This run uses the IHP SG13G2 PDK with a modified .lib file. The gates' delay, capacitance and power values were changed, so the results differ from those of the original IHP SG13G2. The other PDK files (.lef, .gds, wire RC) are unchanged.

### src/rtl/pong_physics_engine.sv
// pong_physics_engine: frame-rate physics for five balls and two player scores.
// Each frame tick walks every ball through MOVE, WALL, PAD and EDGE. Results
// collect in shadow registers and are committed to the outputs in one cycle.
// Optional macro PHYSICS_SPEEDUP_EN: each paddle reflection also raises |vx|
// by one, capped at VMAX.
module pong_physics_engine #(
  parameter int WIDTH       = 640,
  parameter int HEIGHT      = 480,
  parameter int BALL_RADIUS = 6,
  parameter int PAD_HALF_W  = 4,
  parameter int PAD_HALF_H  = 40,
  parameter int INIT_VX     = 3,
  parameter int INIT_VY     = 2,
  parameter int VMAX        = 8
) (
  input  logic               clk,
  input  logic               rst_n,
  input  logic               tick,
  input  logic signed [10:0] paddle10_posx,
  input  logic signed [10:0] paddle10_posy,
  input  logic signed [10:0] paddle11_posx,
  input  logic signed [10:0] paddle11_posy,
  input  logic signed [10:0] paddle20_posx,
  input  logic signed [10:0] paddle20_posy,
  input  logic signed [10:0] paddle21_posx,
  input  logic signed [10:0] paddle21_posy,
  output logic signed [10:0] ball1_posx,
  output logic signed [10:0] ball1_posy,
  output logic signed [10:0] ball1_velx,
  output logic signed [10:0] ball1_vely,
  output logic signed [10:0] ball2_posx,
  output logic signed [10:0] ball2_posy,
  output logic signed [10:0] ball2_velx,
  output logic signed [10:0] ball2_vely,
  output logic signed [10:0] ball3_posx,
  output logic signed [10:0] ball3_posy,
  output logic signed [10:0] ball3_velx,
  output logic signed [10:0] ball3_vely,
  output logic signed [10:0] ball4_posx,
  output logic signed [10:0] ball4_posy,
  output logic signed [10:0] ball4_velx,
  output logic signed [10:0] ball4_vely,
  output logic signed [10:0] ball5_posx,
  output logic signed [10:0] ball5_posy,
  output logic signed [10:0] ball5_velx,
  output logic signed [10:0] ball5_vely,
  output logic        [8:0]  Play1_S,
  output logic        [8:0]  Play2_S,
  output logic               busy,
  output logic               done,
  output logic               overrun
);

  localparam logic signed [11:0] R       = 12'(BALL_RADIUS);
  localparam logic signed [11:0] X_HI    = 12'(WIDTH - 1 - BALL_RADIUS);
  localparam logic signed [11:0] Y_HI    = 12'(HEIGHT - 1 - BALL_RADIUS);
  localparam logic signed [11:0] REACH_X = 12'(BALL_RADIUS + PAD_HALF_W);
  localparam logic signed [11:0] REACH_Y = 12'(BALL_RADIUS + PAD_HALF_H);
  localparam logic signed [11:0] VCAP    = 12'(VMAX);
  localparam logic signed [10:0] V0X     = 11'(INIT_VX);
  localparam logic signed [10:0] V0Y     = 11'(INIT_VY);
  localparam logic signed [10:0] CENTER_X = 11'sd320;
`ifdef PHYSICS_SPEEDUP_EN
  localparam logic signed [11:0] SPEED_INC = 12'sd1;
`else
  localparam logic signed [11:0] SPEED_INC = 12'sd0;
`endif

  typedef enum logic [2:0] {S_IDLE, S_MOVE, S_WALL, S_PAD, S_EDGE, S_COMMIT} state_t;

  state_t state;
  logic [2:0] idx;
  logic signed [11:0] nx, ny, wvx, wvy;

  logic signed [10:0] sh_px [5];
  logic signed [10:0] sh_py [5];
  logic signed [10:0] sh_vx [5];
  logic signed [10:0] sh_vy [5];
  logic signed [10:0] o_px  [5];
  logic signed [10:0] o_py  [5];
  logic signed [10:0] o_vx  [5];
  logic signed [10:0] o_vy  [5];
  logic [8:0] sh_s1, sh_s2, o_s1, o_s2;

  logic signed [11:0] pad_x [4];
  logic signed [11:0] pad_y [4];
  logic hit_left, hit_right, do_reflect;
  logic signed [11:0] mag, mag_n, capped, refl_vx;

  // Ball K respawns at row 80*K; idx is K-1.
  function automatic logic signed [10:0] spawn_y(input logic [2:0] k);
    int row;
    row = 80 * (int'(k) + 1);
    return 11'(row);
  endfunction

  function automatic logic [8:0] sat_inc(input logic [8:0] s);
    return (s == 9'h1FF) ? s : s + 9'd1;
  endfunction

  assign pad_x[0] = {paddle10_posx[10], paddle10_posx};
  assign pad_y[0] = {paddle10_posy[10], paddle10_posy};
  assign pad_x[1] = {paddle11_posx[10], paddle11_posx};
  assign pad_y[1] = {paddle11_posy[10], paddle11_posy};
  assign pad_x[2] = {paddle20_posx[10], paddle20_posx};
  assign pad_y[2] = {paddle20_posy[10], paddle20_posy};
  assign pad_x[3] = {paddle21_posx[10], paddle21_posx};
  assign pad_y[3] = {paddle21_posy[10], paddle21_posy};

  // Paddle overlap against the live paddle inputs and the reflected velocity.
  always_comb begin
    logic signed [11:0] dx, dy, adx, ady;
    dx = '0; dy = '0; adx = '0; ady = '0;
    hit_left  = 1'b0;
    hit_right = 1'b0;
    for (int p = 0; p < 4; p++) begin
      dx  = nx - pad_x[p];
      dy  = ny - pad_y[p];
      adx = (dx < 0) ? -dx : dx;
      ady = (dy < 0) ? -dy : dy;
      if (adx <= REACH_X && ady <= REACH_Y) begin
        if (p < 2) hit_left = 1'b1;
        else       hit_right = 1'b1;
      end
    end
    do_reflect = (hit_left && wvx < 0) || (hit_right && wvx > 0);
    mag     = (wvx < 0) ? -wvx : wvx;
    mag_n   = mag + SPEED_INC;
    capped  = (SPEED_INC != 0 && mag_n > VCAP) ? VCAP : mag_n;
    refl_vx = (wvx < 0) ? capped : -capped;
  end

  // Frame sequencer: per-ball physics steps, shadow updates and the commit.
  always_ff @(posedge clk or posedge rst_n) begin
    if (rst_n) begin
      state   <= S_IDLE;
      idx     <= '0;
      nx      <= '0;
      ny      <= '0;
      wvx     <= '0;
      wvy     <= '0;
      busy    <= 1'b0;
      done    <= 1'b0;
      overrun <= 1'b0;
      sh_s1   <= '0;
      sh_s2   <= '0;
      o_s1    <= '0;
      o_s2    <= '0;
      for (int k = 0; k < 5; k++) begin
        sh_px[k] <= CENTER_X;
        sh_py[k] <= spawn_y(3'(k));
        sh_vx[k] <= (k[0] == 1'b0) ? V0X : -V0X;
        sh_vy[k] <= (k[0] == 1'b0) ? V0Y : -V0Y;
        o_px[k]  <= CENTER_X;
        o_py[k]  <= spawn_y(3'(k));
        o_vx[k]  <= (k[0] == 1'b0) ? V0X : -V0X;
        o_vy[k]  <= (k[0] == 1'b0) ? V0Y : -V0Y;
      end
    end else begin
      done <= 1'b0;
      if (tick && state != S_IDLE) overrun <= 1'b1;
      case (state)
        S_IDLE: begin
          if (tick) begin
            state <= S_MOVE;
            idx   <= '0;
            busy  <= 1'b1;
          end
        end
        S_MOVE: begin
          nx    <= {sh_px[idx][10], sh_px[idx]} + {sh_vx[idx][10], sh_vx[idx]};
          ny    <= {sh_py[idx][10], sh_py[idx]} + {sh_vy[idx][10], sh_vy[idx]};
          wvx   <= {sh_vx[idx][10], sh_vx[idx]};
          wvy   <= {sh_vy[idx][10], sh_vy[idx]};
          state <= S_WALL;
        end
        S_WALL: begin
          if (ny < R) begin
            ny  <= R;
            wvy <= -wvy;
          end else if (ny > Y_HI) begin
            ny  <= Y_HI;
            wvy <= -wvy;
          end
          state <= S_PAD;
        end
        S_PAD: begin
          if (do_reflect) wvx <= refl_vx;
          state <= S_EDGE;
        end
        S_EDGE: begin
          sh_py[idx] <= ny[10:0];
          sh_vy[idx] <= wvy[10:0];
          if (nx < R) begin
            sh_s2      <= sat_inc(sh_s2);
            sh_px[idx] <= CENTER_X;
            sh_py[idx] <= spawn_y(idx);
            sh_vx[idx] <= V0X;
          end else if (nx > X_HI) begin
            sh_s1      <= sat_inc(sh_s1);
            sh_px[idx] <= CENTER_X;
            sh_py[idx] <= spawn_y(idx);
            sh_vx[idx] <= -V0X;
          end else begin
            sh_px[idx] <= nx[10:0];
            sh_vx[idx] <= wvx[10:0];
          end
          if (idx == 3'd4) begin
            state <= S_COMMIT;
          end else begin
            idx   <= idx + 3'd1;
            state <= S_MOVE;
          end
        end
        S_COMMIT: begin
          o_px  <= sh_px;
          o_py  <= sh_py;
          o_vx  <= sh_vx;
          o_vy  <= sh_vy;
          o_s1  <= sh_s1;
          o_s2  <= sh_s2;
          done  <= 1'b1;
          busy  <= 1'b0;
          state <= S_IDLE;
        end
        default: state <= S_IDLE;
      endcase
    end
  end

  assign ball1_posx = o_px[0];
  assign ball1_posy = o_py[0];
  assign ball1_velx = o_vx[0];
  assign ball1_vely = o_vy[0];
  assign ball2_posx = o_px[1];
  assign ball2_posy = o_py[1];
  assign ball2_velx = o_vx[1];
  assign ball2_vely = o_vy[1];
  assign ball3_posx = o_px[2];
  assign ball3_posy = o_py[2];
  assign ball3_velx = o_vx[2];
  assign ball3_vely = o_vy[2];
  assign ball4_posx = o_px[3];
  assign ball4_posy = o_py[3];
  assign ball4_velx = o_vx[3];
  assign ball4_vely = o_vy[3];
  assign ball5_posx = o_px[4];
  assign ball5_posy = o_py[4];
  assign ball5_velx = o_vx[4];
  assign ball5_vely = o_vy[4];
  assign Play1_S    = o_s1;
  assign Play2_S    = o_s2;

endmodule

### config.mk
export PLATFORM = ihp-sg13g2
export DESIGN_NAME = pong_physics_engine
export DESIGN_NICKNAME = d
export VERILOG_FILES = /design/src/rtl/pong_physics_engine.sv
export SDC_FILE = /design/constraint.sdc
export NUM_CORES = 2
export LEC_CHECK = 0
export BUFFER_PORTS_ARGS = -buffer_cell sg13g2_buf_2
export CELL_PAD_IN_SITES_DETAIL_PLACEMENT = 1
export CELL_PAD_IN_SITES_GLOBAL_PLACEMENT = 2
export CORE_UTILIZATION = 40
export DETAILED_ROUTE_END_ITERATION = 6
export LIB_FILES = /design/modified/sg13g2_stdcell_typ_1p20V_25C.lib
export PLACE_DENSITY = 0.83
export SLEW_MARGIN = 20
export SYNTH_ARGS = -nofsm -noshare
export SYNTH_HDL_FRONTEND = slang
export SYNTH_SLANG_ARGS = --single-unit
### constraint.sdc
create_clock -name clk -period 13.5 [get_ports clk]
set_input_delay 2.7 -clock clk [delete_from_list [all_inputs] [get_ports clk]]
set_output_delay 2.7 -clock clk [all_outputs]
set_load 0.02 [all_outputs]
### ihp-sg13g2_excerpts/config.mk
# Some lines of ihp-sg13g2/config.mk
# The design's config.mk overrides what is set with ?=.
export DONT_USE_CELLS += \
sg13g2_lgcp_1 \
sg13g2_sighold \
sg13g2_slgcp_1 \
sg13g2_dfrbp_2
export CORE_MARGIN ?= 17.5
export PLACE_DENSITY ?= 0.65
export MIN_ROUTING_LAYER    ?= Metal2
export MAX_ROUTING_LAYER    ?= Metal5
### ihp-sg13g2_excerpts/tech.lef
# Some lines of ihp-sg13g2/lef/sg13g2_tech.lef
LAYER Metal1
  TYPE ROUTING ;
  DIRECTION HORIZONTAL ;
  PITCH 0.42 ;
  WIDTH 0.16 ;
END Metal1
LAYER Metal2
  TYPE ROUTING ;
  DIRECTION VERTICAL ;
  PITCH 0.48 ;
  WIDTH 0.20 ;
END Metal2
LAYER Metal3
  TYPE ROUTING ;
  DIRECTION HORIZONTAL ;
  PITCH 0.42 ;
  WIDTH 0.20 ;
END Metal3
LAYER Metal4
  TYPE ROUTING ;
  DIRECTION VERTICAL ;
  PITCH 0.48 ;
  WIDTH 0.20 ;
END Metal4
LAYER Metal5
  TYPE ROUTING ;
  DIRECTION HORIZONTAL ;
  PITCH 0.42 ;
  WIDTH 0.20 ;
END Metal5
# Some lines of ihp-sg13g2/lef/sg13g2_stdcell.lef
SITE CoreSite
  CLASS CORE ;
  SIZE 0.48 BY 3.78 ;
END CoreSite
### ihp-sg13g2_excerpts/setRC.tcl
# Some lines of ihp-sg13g2/setRC.tcl
# kohm/um and pF/um, for estimates until the routed wires are extracted.
set_layer_rc -layer Metal2 -resistance 2.53519E-03 -capacitance 1.69121E-04
set_layer_rc -layer Metal3 -resistance 1.54329E-03 -capacitance 1.82832E-04
set_layer_rc -layer Metal4 -resistance 6.31424E-04 -capacitance 1.66454E-04
set_layer_rc -layer Metal5 -resistance 6.84051E-04 -capacitance 8.57431E-05
set_wire_rc -signal -resistance 2.07259E-03 -capacitance 1.73072E-04
set_wire_rc -clock -resistance 2.48603E-03 -capacitance 1.44812E-04
### ihp-sg13g2_excerpts/modified/cells.lib
/* modified .lib: these are not the original PDK's values */
/* An excerpt, not the whole library; the values are the modified ones that the flow read. Cells:
   for some kinds of gate, the type with the most total area after synthesis. It also covers part of
   the worst setup path after synthesis. Delay tables are given for some arcs of that path, cut to
   the rows and columns near its slews and loads. Where several tables fit an arc's edges, the
   slowest sets its delay; tables that set no delay on this path are left out. Further tables are
   examples, with their first few index points only. Everything else is left out. */
/* /design/modified/sg13g2_stdcell_typ_1p20V_25C.lib (modified) */
library (sg13g2_stdcell_typ_1p20V_25C) {
  delay_model : table_lookup;
  capacitive_load_unit (1,pf);
  leakage_power_unit : "1pW";
  time_unit : "1ns";
  voltage_unit : "1V";
  input_threshold_pct_fall : 50;
  input_threshold_pct_rise : 50;
  nom_voltage : 1.2;
  output_threshold_pct_fall : 50;
  output_threshold_pct_rise : 50;
  slew_lower_threshold_pct_fall : 20;
  slew_lower_threshold_pct_rise : 20;
  slew_upper_threshold_pct_fall : 80;
  slew_upper_threshold_pct_rise : 80;
  power_lut_template (POWER_7x7ds1) {
    variable_1 : input_transition_time;
    variable_2 : total_output_net_capacitance;
  }
  lu_table_template (TIMING_DELAY_7x7ds1) {
    variable_1 : input_net_transition;
    variable_2 : total_output_net_capacitance;
  }
  power_lut_template (passive_POWER_7x1ds1) {
    variable_1 : input_transition_time;
  }
  cell (sg13g2_a21o_1) {
    area : 12.7008;
    pin (X) {
      direction : "output";
      function : "((A1*A2)+B1)";
      timing () {
        related_pin : "A1";
        timing_sense : positive_unate;
        timing_type : combinational;
        when : "!B1";
        cell_fall (TIMING_DELAY_7x7ds1) {
          index_1 ("0.0186, 0.0966");
          index_2 ("0.001, 0.0234");
          values ( \
            "0.0874297, 0.147887", \
            "0.115818, 0.176919" \
          );
        }
      }
    }
    pin (A1) {
      direction : "input";
      capacitance : 0.00323392;
      rise_capacitance : 0.00322488;
      fall_capacitance : 0.00324298;
    }
    pin (A2) {
      direction : "input";
      capacitance : 0.00334073;
      rise_capacitance : 0.00339315;
      fall_capacitance : 0.0032883;
    }
    pin (B1) {
      direction : "input";
      capacitance : 0.00313164;
      rise_capacitance : 0.00320819;
      fall_capacitance : 0.0030551;
    }
  }
  cell (sg13g2_a21oi_1) {
    area : 9.072;
    cell_leakage_power : 115.622;
    pin (Y) {
      direction : "output";
      function : "!((A1*A2)+B1)";
    }
    pin (A1) {
      direction : "input";
      capacitance : 0.00358656;
      rise_capacitance : 0.00355324;
      fall_capacitance : 0.00361988;
    }
    pin (A2) {
      direction : "input";
      capacitance : 0.00362889;
      rise_capacitance : 0.00368403;
      fall_capacitance : 0.00357376;
    }
    pin (B1) {
      direction : "input";
      capacitance : 0.00342517;
      rise_capacitance : 0.00350907;
      fall_capacitance : 0.00334127;
    }
  }
  cell (sg13g2_and2_1) {
    area : 9.072;
    cell_leakage_power : 229.809;
    pin (X) {
      direction : "output";
      function : "(A*B)";
    }
    pin (A) {
      direction : "input";
      capacitance : 0.00251713;
      rise_capacitance : 0.00251893;
      fall_capacitance : 0.00251533;
    }
    pin (B) {
      direction : "input";
      capacitance : 0.00251076;
      rise_capacitance : 0.0025636;
      fall_capacitance : 0.00245791;
    }
  }
  cell (sg13g2_and4_1) {
    area : 14.5152;
    pin (X) {
      direction : "output";
      function : "(A*B*C*D)";
      timing () {
        related_pin : "D";
        timing_sense : positive_unate;
        timing_type : combinational;
        cell_rise (TIMING_DELAY_7x7ds1) {
          index_1 ("0.0186, 0.0966");
          index_2 ("0.001, 0.0234");
          values ( \
            "0.170396, 0.271468", \
            "0.204495, 0.306035" \
          );
        }
      }
    }
    pin (A) {
      direction : "input";
      capacitance : 0.00234607;
      rise_capacitance : 0.00233284;
      fall_capacitance : 0.00235931;
    }
    pin (B) {
      direction : "input";
      capacitance : 0.00247083;
      rise_capacitance : 0.00250496;
      fall_capacitance : 0.0024367;
    }
    pin (C) {
      direction : "input";
      capacitance : 0.00246628;
      rise_capacitance : 0.00250962;
      fall_capacitance : 0.00242294;
    }
    pin (D) {
      direction : "input";
      capacitance : 0.00247416;
      rise_capacitance : 0.00252685;
      fall_capacitance : 0.00242146;
    }
  }
  cell (sg13g2_buf_1) {
    area : 7.2576;
    cell_leakage_power : 122.452;
    pin (X) {
      direction : "output";
      function : "A";
    }
    pin (A) {
      direction : "input";
      capacitance : 0.00312348;
      rise_capacitance : 0.00316397;
      fall_capacitance : 0.00308299;
    }
  }
  cell (sg13g2_buf_2) {
    area : 9.072;
    pin (X) {
      direction : "output";
      function : "A";
      timing () {
        related_pin : "A";
        timing_sense : positive_unate;
        timing_type : combinational;
        cell_fall (TIMING_DELAY_7x7ds1) {
          index_1 ("0.0186, 0.0966, 0.174");
          index_2 ("0.001, 0.0468");
          values ( \
            "0.0457858, 0.091926", \
            "0.0729965, 0.120112", \
            "0.0908865, 0.13943" \
          );
        }
      }
    }
    pin (A) {
      direction : "input";
      capacitance : 0.00361458;
      rise_capacitance : 0.00367494;
      fall_capacitance : 0.00355422;
    }
  }
  cell (sg13g2_dfrbpq_1) {
    area : 48.9888;
    cell_leakage_power : 913.824;
    pin (Q) {
      direction : "output";
      function : "IQ";
      timing () {
        related_pin : "CLK";
        timing_sense : non_unate;
        timing_type : rising_edge;
        cell_rise (TIMING_DELAY_7x7ds1) {
          index_1 ("0.0186, 0.0966");
          index_2 ("0.001, 0.0234");
          values ( \
            "0.165691, 0.234849", \
            "0.205516, 0.275284" \
          );
        }
      }
    }
    pin (CLK) {
      direction : "input";
      capacitance : 0.00299125;
      rise_capacitance : 0.0032069;
      fall_capacitance : 0.00273967;
      internal_power () {
        rise_power (passive_POWER_7x1ds1) {
          index_1 ("0.0186, 0.0966, 0.174");
          values ( \
            "0.0111573, 0.0107671, 0.0107938" \
          );
        }
      }
    }
    pin (D) {
      direction : "input";
      capacitance : 0.00153319;
      rise_capacitance : 0.00152229;
      fall_capacitance : 0.0015441;
    }
    pin (RESET_B) {
      direction : "input";
      capacitance : 0.00549359;
      rise_capacitance : 0.00550432;
      fall_capacitance : 0.00548465;
    }
    ff (IQ,IQN) {
      clear : "RESET_B'";
      clocked_on : "CLK";
      next_state : "D";
    }
  }
  cell (sg13g2_inv_1) {
    area : 5.4432;
    cell_leakage_power : 63.6332;
    pin (Y) {
      direction : "output";
      function : "!(A)";
      timing () {
        related_pin : "A";
        timing_sense : negative_unate;
        timing_type : combinational;
        cell_rise (TIMING_DELAY_7x7ds1) {
          index_1 ("0.0186, 0.0966");
          index_2 ("0.001, 0.0234, 0.039");
          values ( \
            "0.0172743, 0.0713134, 0.107635", \
            "0.0334601, 0.106998, 0.144767" \
          );
        }
      }
    }
    pin (A) {
      direction : "input";
      capacitance : 0.00344094;
      rise_capacitance : 0.00350304;
      fall_capacitance : 0.00337885;
    }
  }
  cell (sg13g2_mux2_1) {
    area : 18.144;
    cell_leakage_power : 280.826;
    pin (X) {
      direction : "output";
      function : "(!S*A0)+(S*A1)";
      timing () {
        related_pin : "S";
        timing_sense : negative_unate;
        timing_type : combinational;
        when : "(A0 * !A1)";
        cell_fall (TIMING_DELAY_7x7ds1) {
          index_1 ("0.0186, 0.0966");
          index_2 ("0.001, 0.0234, 0.039");
          values ( \
            "0.101183, 0.149419, 0.175792", \
            "0.125554, 0.173738, 0.2002" \
          );
        }
      }
      internal_power () {
        related_pin : "S";
        rise_power (POWER_7x7ds1) {
          index_1 ("0.0186, 0.0966, 0.174");
          index_2 ("0.001, 0.0234");
          values ( \
            "0.00553683, 0.005769", \
            "0.00548111, 0.00570151", \
            "0.00546208, 0.00563929" \
          );
        }
      }
    }
    pin (A0) {
      direction : "input";
      capacitance : 0.00316983;
      rise_capacitance : 0.00321823;
      fall_capacitance : 0.00312141;
    }
    pin (A1) {
      direction : "input";
      capacitance : 0.00328846;
      rise_capacitance : 0.00333667;
      fall_capacitance : 0.00324024;
    }
    pin (S) {
      direction : "input";
      capacitance : 0.00575735;
      rise_capacitance : 0.00581011;
      fall_capacitance : 0.00570459;
    }
  }
  cell (sg13g2_nand2_1) {
    area : 7.2576;
    cell_leakage_power : 143.805;
    pin (Y) {
      direction : "output";
      function : "!(A*B)";
    }
    pin (A) {
      direction : "input";
      capacitance : 0.00421346;
      rise_capacitance : 0.00427435;
      fall_capacitance : 0.00415256;
    }
    pin (B) {
      direction : "input";
      capacitance : 0.00434806;
      rise_capacitance : 0.0045202;
      fall_capacitance : 0.00417589;
    }
  }
  cell (sg13g2_nand3b_1) {
    area : 12.7008;
    pin (Y) {
      direction : "output";
      function : "!(!A_N*B*C)";
      timing () {
        related_pin : "B";
        timing_sense : negative_unate;
        timing_type : combinational;
        cell_rise (TIMING_DELAY_7x7ds1) {
          index_1 ("0.0186, 0.0966");
          index_2 ("0.001, 0.0234");
          values ( \
            "0.030927, 0.0988399", \
            "0.0604594, 0.144808" \
          );
        }
      }
    }
    pin (A_N) {
      direction : "input";
      capacitance : 0.00324494;
      rise_capacitance : 0.00328868;
      fall_capacitance : 0.00320118;
    }
    pin (B) {
      direction : "input";
      capacitance : 0.00434071;
      rise_capacitance : 0.00449503;
      fall_capacitance : 0.00418637;
    }
    pin (C) {
      direction : "input";
      capacitance : 0.00436517;
      rise_capacitance : 0.00454228;
      fall_capacitance : 0.00418805;
    }
  }
  cell (sg13g2_nor2_1) {
    area : 7.2576;
    cell_leakage_power : 177.456;
    pin (Y) {
      direction : "output";
      function : "!(A+B)";
      timing () {
        related_pin : "A";
        timing_sense : negative_unate;
        timing_type : combinational;
        cell_rise (TIMING_DELAY_7x7ds1) {
          index_1 ("0.0186, 0.0966");
          index_2 ("0.001, 0.0234");
          values ( \
            "0.0314609, 0.129688", \
            "0.049208, 0.15303" \
          );
        }
      }
    }
    pin (A) {
      direction : "input";
      capacitance : 0.0031319;
      rise_capacitance : 0.00310255;
      fall_capacitance : 0.00316126;
    }
    pin (B) {
      direction : "input";
      capacitance : 0.00300663;
      rise_capacitance : 0.00308255;
      fall_capacitance : 0.0029307;
    }
  }
  cell (sg13g2_o21ai_1) {
    area : 9.072;
    cell_leakage_power : 154.501;
    pin (Y) {
      direction : "output";
      function : "!((A1+A2)*B1)";
      timing () {
        related_pin : "A1";
        timing_sense : negative_unate;
        timing_type : combinational;
        cell_rise (TIMING_DELAY_7x7ds1) {
          index_1 ("0.0186, 0.0966");
          index_2 ("0.001, 0.0234");
          values ( \
            "0.0561469, 0.187847", \
            "0.0800926, 0.215067" \
          );
        }
      }
      internal_power () {
        related_pin : "B1";
        rise_power (POWER_7x7ds1) {
          index_1 ("0.0186, 0.0966, 0.174");
          index_2 ("0.001, 0.0234");
          values ( \
            "0.00163983, 0.00213711", \
            "0.00149133, 0.00190857", \
            "0.0016349, 0.0017685" \
          );
        }
      }
    }
    pin (A1) {
      direction : "input";
      capacitance : 0.00374242;
      rise_capacitance : 0.00384524;
      fall_capacitance : 0.0036396;
    }
    pin (A2) {
      direction : "input";
      capacitance : 0.00370807;
      rise_capacitance : 0.00391557;
      fall_capacitance : 0.00350056;
    }
    pin (B1) {
      direction : "input";
      capacitance : 0.00356269;
      rise_capacitance : 0.00366258;
      fall_capacitance : 0.0034628;
    }
  }
  cell (sg13g2_or2_1) {
    area : 9.072;
    cell_leakage_power : 129.831;
    pin (X) {
      direction : "output";
      function : "(A+B)";
    }
    pin (A) {
      direction : "input";
      capacitance : 0.00311063;
      rise_capacitance : 0.00309872;
      fall_capacitance : 0.00312252;
    }
    pin (B) {
      direction : "input";
      capacitance : 0.00289437;
      rise_capacitance : 0.00295969;
      fall_capacitance : 0.00282904;
    }
  }
  cell (sg13g2_or3_1) {
    area : 12.7008;
    pin (X) {
      direction : "output";
      function : "(A+B+C)";
      timing () {
        related_pin : "B";
        timing_sense : positive_unate;
        timing_type : combinational;
        cell_fall (TIMING_DELAY_7x7ds1) {
          index_1 ("0.0186, 0.0966, 0.174");
          index_2 ("0.001, 0.0234");
          values ( \
            "0.126826, 0.201063", \
            "0.154709, 0.229212", \
            "0.175397, 0.251466" \
          );
        }
      }
    }
    pin (A) {
      direction : "input";
      capacitance : 0.00326873;
      rise_capacitance : 0.00328206;
      fall_capacitance : 0.00325541;
    }
    pin (B) {
      direction : "input";
      capacitance : 0.00318481;
      rise_capacitance : 0.00323112;
      fall_capacitance : 0.00313851;
    }
    pin (C) {
      direction : "input";
      capacitance : 0.00302788;
      rise_capacitance : 0.00314923;
      fall_capacitance : 0.00290654;
    }
  }
  cell (sg13g2_xnor2_1) {
    area : 14.5152;
    cell_leakage_power : 424.592;
    pin (Y) {
      direction : "output";
      function : "!(A^B)";
      timing () {
        related_pin : "B";
        timing_sense : positive_unate;
        timing_type : combinational;
        when : "A";
        cell_rise (TIMING_DELAY_7x7ds1) {
          index_1 ("0.0186, 0.0966, 0.174");
          index_2 ("0.001, 0.0234");
          values ( \
            "0.065349, 0.1295", \
            "0.0963178, 0.161916", \
            "0.116812, 0.183268" \
          );
        }
      }
    }
    pin (A) {
      direction : "input";
      capacitance : 0.00832025;
      rise_capacitance : 0.00836937;
      fall_capacitance : 0.00827113;
    }
    pin (B) {
      direction : "input";
      capacitance : 0.0075307;
      rise_capacitance : 0.00756222;
      fall_capacitance : 0.00749917;
    }
  }
}
(results with the modified .lib)
# The excerpt's cells in the synthesized netlist
# cell count total_area_um2
set synth_cell_usage {}
lappend synth_cell_usage {dfrbpq_1 532 26062.0}
lappend synth_cell_usage {mux2_1 260 4717.4}
lappend synth_cell_usage {o21ai_1 492 4463.4}
lappend synth_cell_usage {nand2_1 484 3512.7}
lappend synth_cell_usage {buf_1 296 2148.2}
lappend synth_cell_usage {nor2_1 231 1676.5}
lappend synth_cell_usage {a21oi_1 180 1633.0}
lappend synth_cell_usage {xnor2_1 96 1393.5}
lappend synth_cell_usage {inv_1 187 1017.9}
lappend synth_cell_usage {and2_1 97 880.0}
lappend synth_cell_usage {a21o_1 47 596.9}
lappend synth_cell_usage {or2_1 53 480.8}
lappend synth_cell_usage {nand3b_1 31 393.7}
lappend synth_cell_usage {buf_2 35 317.5}
lappend synth_cell_usage {or3_1 23 292.1}
lappend synth_cell_usage {and4_1 11 159.7}
lappend synth_cell_usage {{other types (21)} 667 7558.3}
lappend synth_cell_usage {{all cells} 3722 57303.7}

# Slew, load and delay along the worst setup path after synthesis
# No wires, ideal clock.
dict set report synth_launch {
  kind {input -> register}
  input_arrival_ns 2.7000
}
# cell pins edges input_transition_ns fanout load_cap_pF arc_delay_ns out_arrival_ns
set synth_path_arcs {}
lappend synth_path_arcs {buf_2 {A -> X} {fall -> fall} 0.0000 5 0.0264 0.0648 2.7648}
lappend synth_path_arcs {nand3b_1 {B -> Y} {fall -> rise} 0.0391 1 0.0037 0.0473 2.8121}
lappend synth_path_arcs {buf_2 {A -> X} {rise -> rise} 0.0390 5 0.0199 0.0712 2.8833}
lappend synth_path_arcs {nand3_1 {C -> Y} {rise -> fall} 0.0392 1 0.0035 0.0840 2.9673}
lappend synth_path_arcs {o21ai_1 {A2 -> Y} {fall -> rise} 0.0608 3 0.0115 0.1260 3.0932}
lappend synth_path_arcs {a22oi_1 {A1 -> Y} {rise -> fall} 0.1272 4 0.0130 0.1371 3.2304}
lappend synth_path_arcs {or3_1 {B -> X} {fall -> fall} 0.1082 1 0.0031 0.1648 3.3951}
lappend synth_path_arcs {buf_1 {A -> X} {fall -> fall} 0.0348 5 0.0176 0.0756 3.4707}
lappend synth_path_arcs {nand2_1 {B -> Y} {fall -> rise} 0.0474 1 0.0037 0.0473 3.5179}
lappend synth_path_arcs {a22oi_1 {A2 -> Y} {rise -> fall} 0.0364 3 0.0105 0.0916 3.6095}
lappend synth_path_arcs {o21ai_1 {A1 -> Y} {fall -> rise} 0.0858 1 0.0025 0.0859 3.6954}
lappend synth_path_arcs {and4_1 {D -> X} {rise -> rise} 0.0586 1 0.0032 0.1976 3.8931}
lappend synth_path_arcs {buf_1 {A -> X} {rise -> rise} 0.0484 2 0.0134 0.0741 3.9672}
lappend synth_path_arcs {xnor2_1 {B -> Y} {rise -> rise} 0.0484 1 0.0058 0.0911 4.0583}
lappend synth_path_arcs {mux2_1 {S -> X} {rise -> fall} 0.0842 1 0.0032 0.1265 4.1848}
lappend synth_path_arcs {or4_1 {A -> X} {fall -> fall} 0.0270 1 0.0036 0.1971 4.3818}
lappend synth_path_arcs {buf_2 {A -> X} {fall -> fall} 0.0434 5 0.0213 0.0750 4.4569}
lappend synth_path_arcs {buf_2 {A -> X} {fall -> fall} 0.0343 10 0.0332 0.0838 4.5407}
lappend synth_path_arcs {a21o_1 {A1 -> X} {fall -> fall} 0.0469 1 0.0036 0.1047 4.6454}
lappend synth_path_arcs {a221oi_1 {A1 -> Y} {fall -> rise} 0.0281 1 0.0015 0.1092 4.7546}
dict set report synth_capture {
  arrival_ns 4.7546
  required_time_ns 13.3533
  slack_ns 8.5988
}

(results with the modified .lib)
==> impl.org <==
** Finish
- Final core occ :: 45.7%
- Number of standard cells in the final layout excluding fillers :: 4,165
- The final layout contains 4,244 nets.
- The post-route netlist has 10.9% of its cells at a drive strength greater than 1.
- Area growth from synthesis to layout :: 12.9%
- With fillers left out, the area of the finished cells amounts to 64,700 µm².
- Number of diodes added for antenna fixing :: 0

** Route
- Summing over every cut layer, the via total after detailed routing is 27,700.
- After detailed routing, the total wire length is 150,000 µm.
- The detail route stage leaves a number of antenna-violating nets equal to 0.
- Via-to-Cell Ratio :: 6.66
- After detailed routing, the number of remaining DRC violations is 0.
- Mean routed wirelength per cell :: 36.0 µm
- The pre-antenna-repair detailed-routing pass consisted of 5 iterations.
- The first routing iteration left 1,428 violations.

** Pwr
- Cell Pwr Density :: 105 nW/µm²
- Total Power Consumption :: 6.80 mW
- IR drop worst, VDD :: 0.00492 V
- P_leak :: 6280 nW

** STA
- Clock skew on the completed layout was measured at 0.00619 ns.
- Crit path time final :: 5.90 ns
- Setup repair after global routing left no endpoint under its margin.
- Once routing completed, OpenROAD measured the worst setup slack at 7.60 ns.
- Tightest slew margin relative to the limit :: 71.9%
- At the pin with the least slew margin, the transition time is 0.705 ns.
- Based on the critical path, the design can be clocked at up to 169 MHz.
- Final setup violation count :: 0
- Hold Vio Cnt, Final :: 0
- WHS :: 0.297 ns
- Max-fanout violation count :: 1
- Final period util :: 43.7%
- Max-slew violation count :: 0
- Sum Neg Setup Slack :: 0 ns

** Yosys
- Sequential-to-total area share from yosys stat :: 45.5%
- Ys flop type :: sg13g2_dfrbpq_1
- The cell count after synthesis came out at 3,722.
- Yosys warnings :: 1
- Register bit total from synthesis :: 532
- The average instance in the mapped netlist occupies 15.4 µm².
- Synthesis produced a netlist with a net count of 3,813.
- Count of different cell masters after synthesis :: 37
- Cell area after synthesis :: 57,300 µm²

** Setup path
- Startpoint of the worst register-to-register path :: ny[2]
- In this design, the stage delay of the slowest critical-path cell is 0.57 ns.
- Maximum fanout encountered on the critical timing path :: 8
- The cell family contributing the most delay on the critical path is compound AO/OA/AOI/OAI gates.
- STA classifies the critical path endpoint as a flop.
- Traced cell by cell, the critical path runs through buf_2, nand3b_1, nand2_1, a21o_1, a221oi_1, a221oi_1, or3_1, a221oi_1, o21ai_1, and2_1, a221oi_1, a21oi_1, a221oi_1, nand2_2, buf_1, a221oi_1.
- The critical path in this run is classified as in2reg.
- Data arrives at the worst endpoint at 6.02 ns.
- Slowest library cell on the worst path :: sg13g2_a221oi_1
- Most repeated library cell on the critical path :: sg13g2_a221oi_1
- Reg-to-reg setup timing slack :: 9.56 ns
- Startpoint type of the worst setup path :: input pin
- For the worst flop-to-flop path, the logic depth is 16.
- Crit path required time :: 13.61 ns
- Together, buffers and inverters on the worst path number 2.
- Worst flop-to-flop path endpoint :: wvx[5]

** Floorplanning
- Number of ports placed on the die boundary :: 332
- Die area :: 171,000 µm²
- Tap insertion was completed with 0 tapcells.
- Die outline height :: 414 µm
- Row generation in the floorplan step produced 99 rows.
- Measured along the x axis, the die boundary spans 414 µm.
- Initial core utilization :: 40.5%
- The core region is 142,000 µm².

** Worst hold path
- In this run the most critical hold path is launched from ball3_vely[1].
- The worst hold path belongs to the class reg2reg.
- Along the worst hold path, the cell count comes to 2.
- Endpoint of the worst hold-timing path :: ball3_vely[1]

** Placed design
- Routability-driven placement finished with a final weighted congestion of 0.524.
- Area of placed instances :: 60,300 µm²
- The HPWL after detailed placement is 122,000 µm.
- Total of buffers placed on input and output ports :: 331
- Timing analysis after detailed placement gives a worst setup slack of 7.42 ns.
- Counting tap cells, the placed design contains a total of 4,067 instances.

** Clock network
- The tree is rooted in a sg13g2_buf_16.
- TritonCTS clock tree :: done
- Counting along the longest clock path gives a buffer depth of 3.
- After clock tree synthesis, the repair step resized 0 gates.
- The later pin in the worst-skew pair is clocked with a latency of 0.27 ns.
- Max H-tree Level :: 4
- After clock tree synthesis, the clock-pin slew on the worst setup and hold paths is 0.02 ns.
- Number of hold buffers added after cts :: 0
- Post-CTS repair timing setup buffer count :: 0
- The clock drives 532 sinks.
- In this run, CTS created clock tree buffers numbering 84.

** GRT
- The initial antenna violation count came to 0.
- Entering global routing, the biggest net connects 17 pins.
- The number of global-route vias before repair came to 29,000.
- Overflow left after global routing :: 0
- Global routing consumed, over all layers together, 11.1% of the routing resources.
- Wire length of the first global-routing pass :: 221,000 µm

** Status
- The checks that failed: max-fanout violations.
- The flow ran to the end, but the final reports show violations.

** Flow run
- Maximum capacitance violations :: 0
-- state kept, by name (all words and copies together), names as in the netlist, 12 cells and up --
name and count:
ny 12, wvx 12, sh_py 55, sh_vy 55, nx 12, sh_vx 55
sh_px 55
-- worst min-delay path, stage by stage (launching register included) --
cell	delay (ns)
sg13g2_dfrbpq_1	0.17
sg13g2_inv_1	0.04
sg13g2_o21ai_1	0.05
-- routing by layer --
layer   up-vias  wire [µm]  track usage, %
Metal4        6       3180           0.117
Metal2    13300      78700            26.8
Metal1    14000          -               -
Metal5        -        111               0
Metal3      435      68100            18.1
-- cells in the final DEF (no fill, tap or decap), types with 3 or more instances in the layout --
cell type / count
sg13g2_a22oi_1: 109
sg13g2_nor4_1: 34
sg13g2_nand2b_1: 77
sg13g2_nor2_1: 231
sg13g2_buf_2: 331
sg13g2_a221oi_1: 59
sg13g2_nor2b_1: 80
sg13g2_nor3_1: 67
sg13g2_nor3_2: 4
sg13g2_a21oi_2: 7
sg13g2_or2_1: 53
sg13g2_or3_1: 23
sg13g2_nand2b_2: 3
sg13g2_nand3_1: 86
sg13g2_or4_1: 12
sg13g2_xor2_1: 44
sg13g2_inv_1: 187
sg13g2_a21oi_1: 180
sg13g2_nand2_2: 3
sg13g2_mux2_1: 260
sg13g2_nor4_2: 4
sg13g2_buf_16: 97
sg13g2_a21o_1: 47
sg13g2_mux4_1: 9
sg13g2_o21ai_1: 492
sg13g2_and4_1: 11
sg13g2_dfrbpq_1: 532
sg13g2_nand4_1: 31
sg13g2_and3_1: 25
sg13g2_nand3b_1: 31
sg13g2_inv_2: 3
sg13g2_and2_1: 97
sg13g2_nand2_1: 484
sg13g2_buf_1: 354
sg13g2_xnor2_1: 96
-- how the worst max path moves through the flow --
stage                      from          to  depth (start not counted)
6_report       paddle11_posy[0]      wvx[5]                         16
3_3_place_gp   paddle11_posy[0]      wvx[3]                         16
4_1_cts        paddle11_posy[0]      wvx[3]                         16
3_5_place_dp   paddle11_posy[0]      wvx[1]                         16
2_1_floorplan             rst_n  Play1_S[0]                          1
5_1_grt        paddle20_posx[0]     wvx[10]                         16
-- cells by family after synthesis --
family / after synthesis / synth area share [%]
and+or+nand+nor: 1357 / 20.3
muxes: 269 / 8.83
xor gates and xnor gates: 140 / 3.55
AOI/OAI and AO/OA: 894 / 15.4
DFF: 532 / 45.5
buffers and inverters: 530 / 6.39
-- final cells by class --
class / instances / area (µm²)
inverters: 190 / 1040
multi-input cells: 2660 / 27600
flip-flops and latches: 532 / 26100
clock buffers: 98 / 4420
repair buffers: 685 / 5570
fillers: 9694 / 76900
-- synth_stat cells, types with 44 or more instances --
library cell     instances  area share (%)
sg13g2_o21ai_1         492             7.8
sg13g2_mux2_1          260             8.2
sg13g2_nor2b_1          80             1.3
sg13g2_nor2_1          231             2.9
sg13g2_xnor2_1          96             2.4
sg13g2_a21oi_1         180             2.8
sg13g2_inv_1           187             1.8
sg13g2_a22oi_1         109             2.1
sg13g2_a221oi_1         59             1.5
sg13g2_or2_1            53            0.84
sg13g2_buf_1           296             3.7
sg13g2_nor3_1           67             1.1
sg13g2_and2_1           97             1.5
sg13g2_a21o_1           47             1.0
sg13g2_nand2b_1         77             1.2
sg13g2_nand3_1          86             1.4
sg13g2_nand2_1         484             6.1
sg13g2_xor2_1           44             1.1
sg13g2_dfrbpq_1        532              45
-- power by group --
part           switching (mW)  internal (mW)
clock                   0.580          0.945
sequential              0.246           2.67
combinational            1.66          0.702
total                    2.48           4.32
Power figures use the tool's default switching activity.
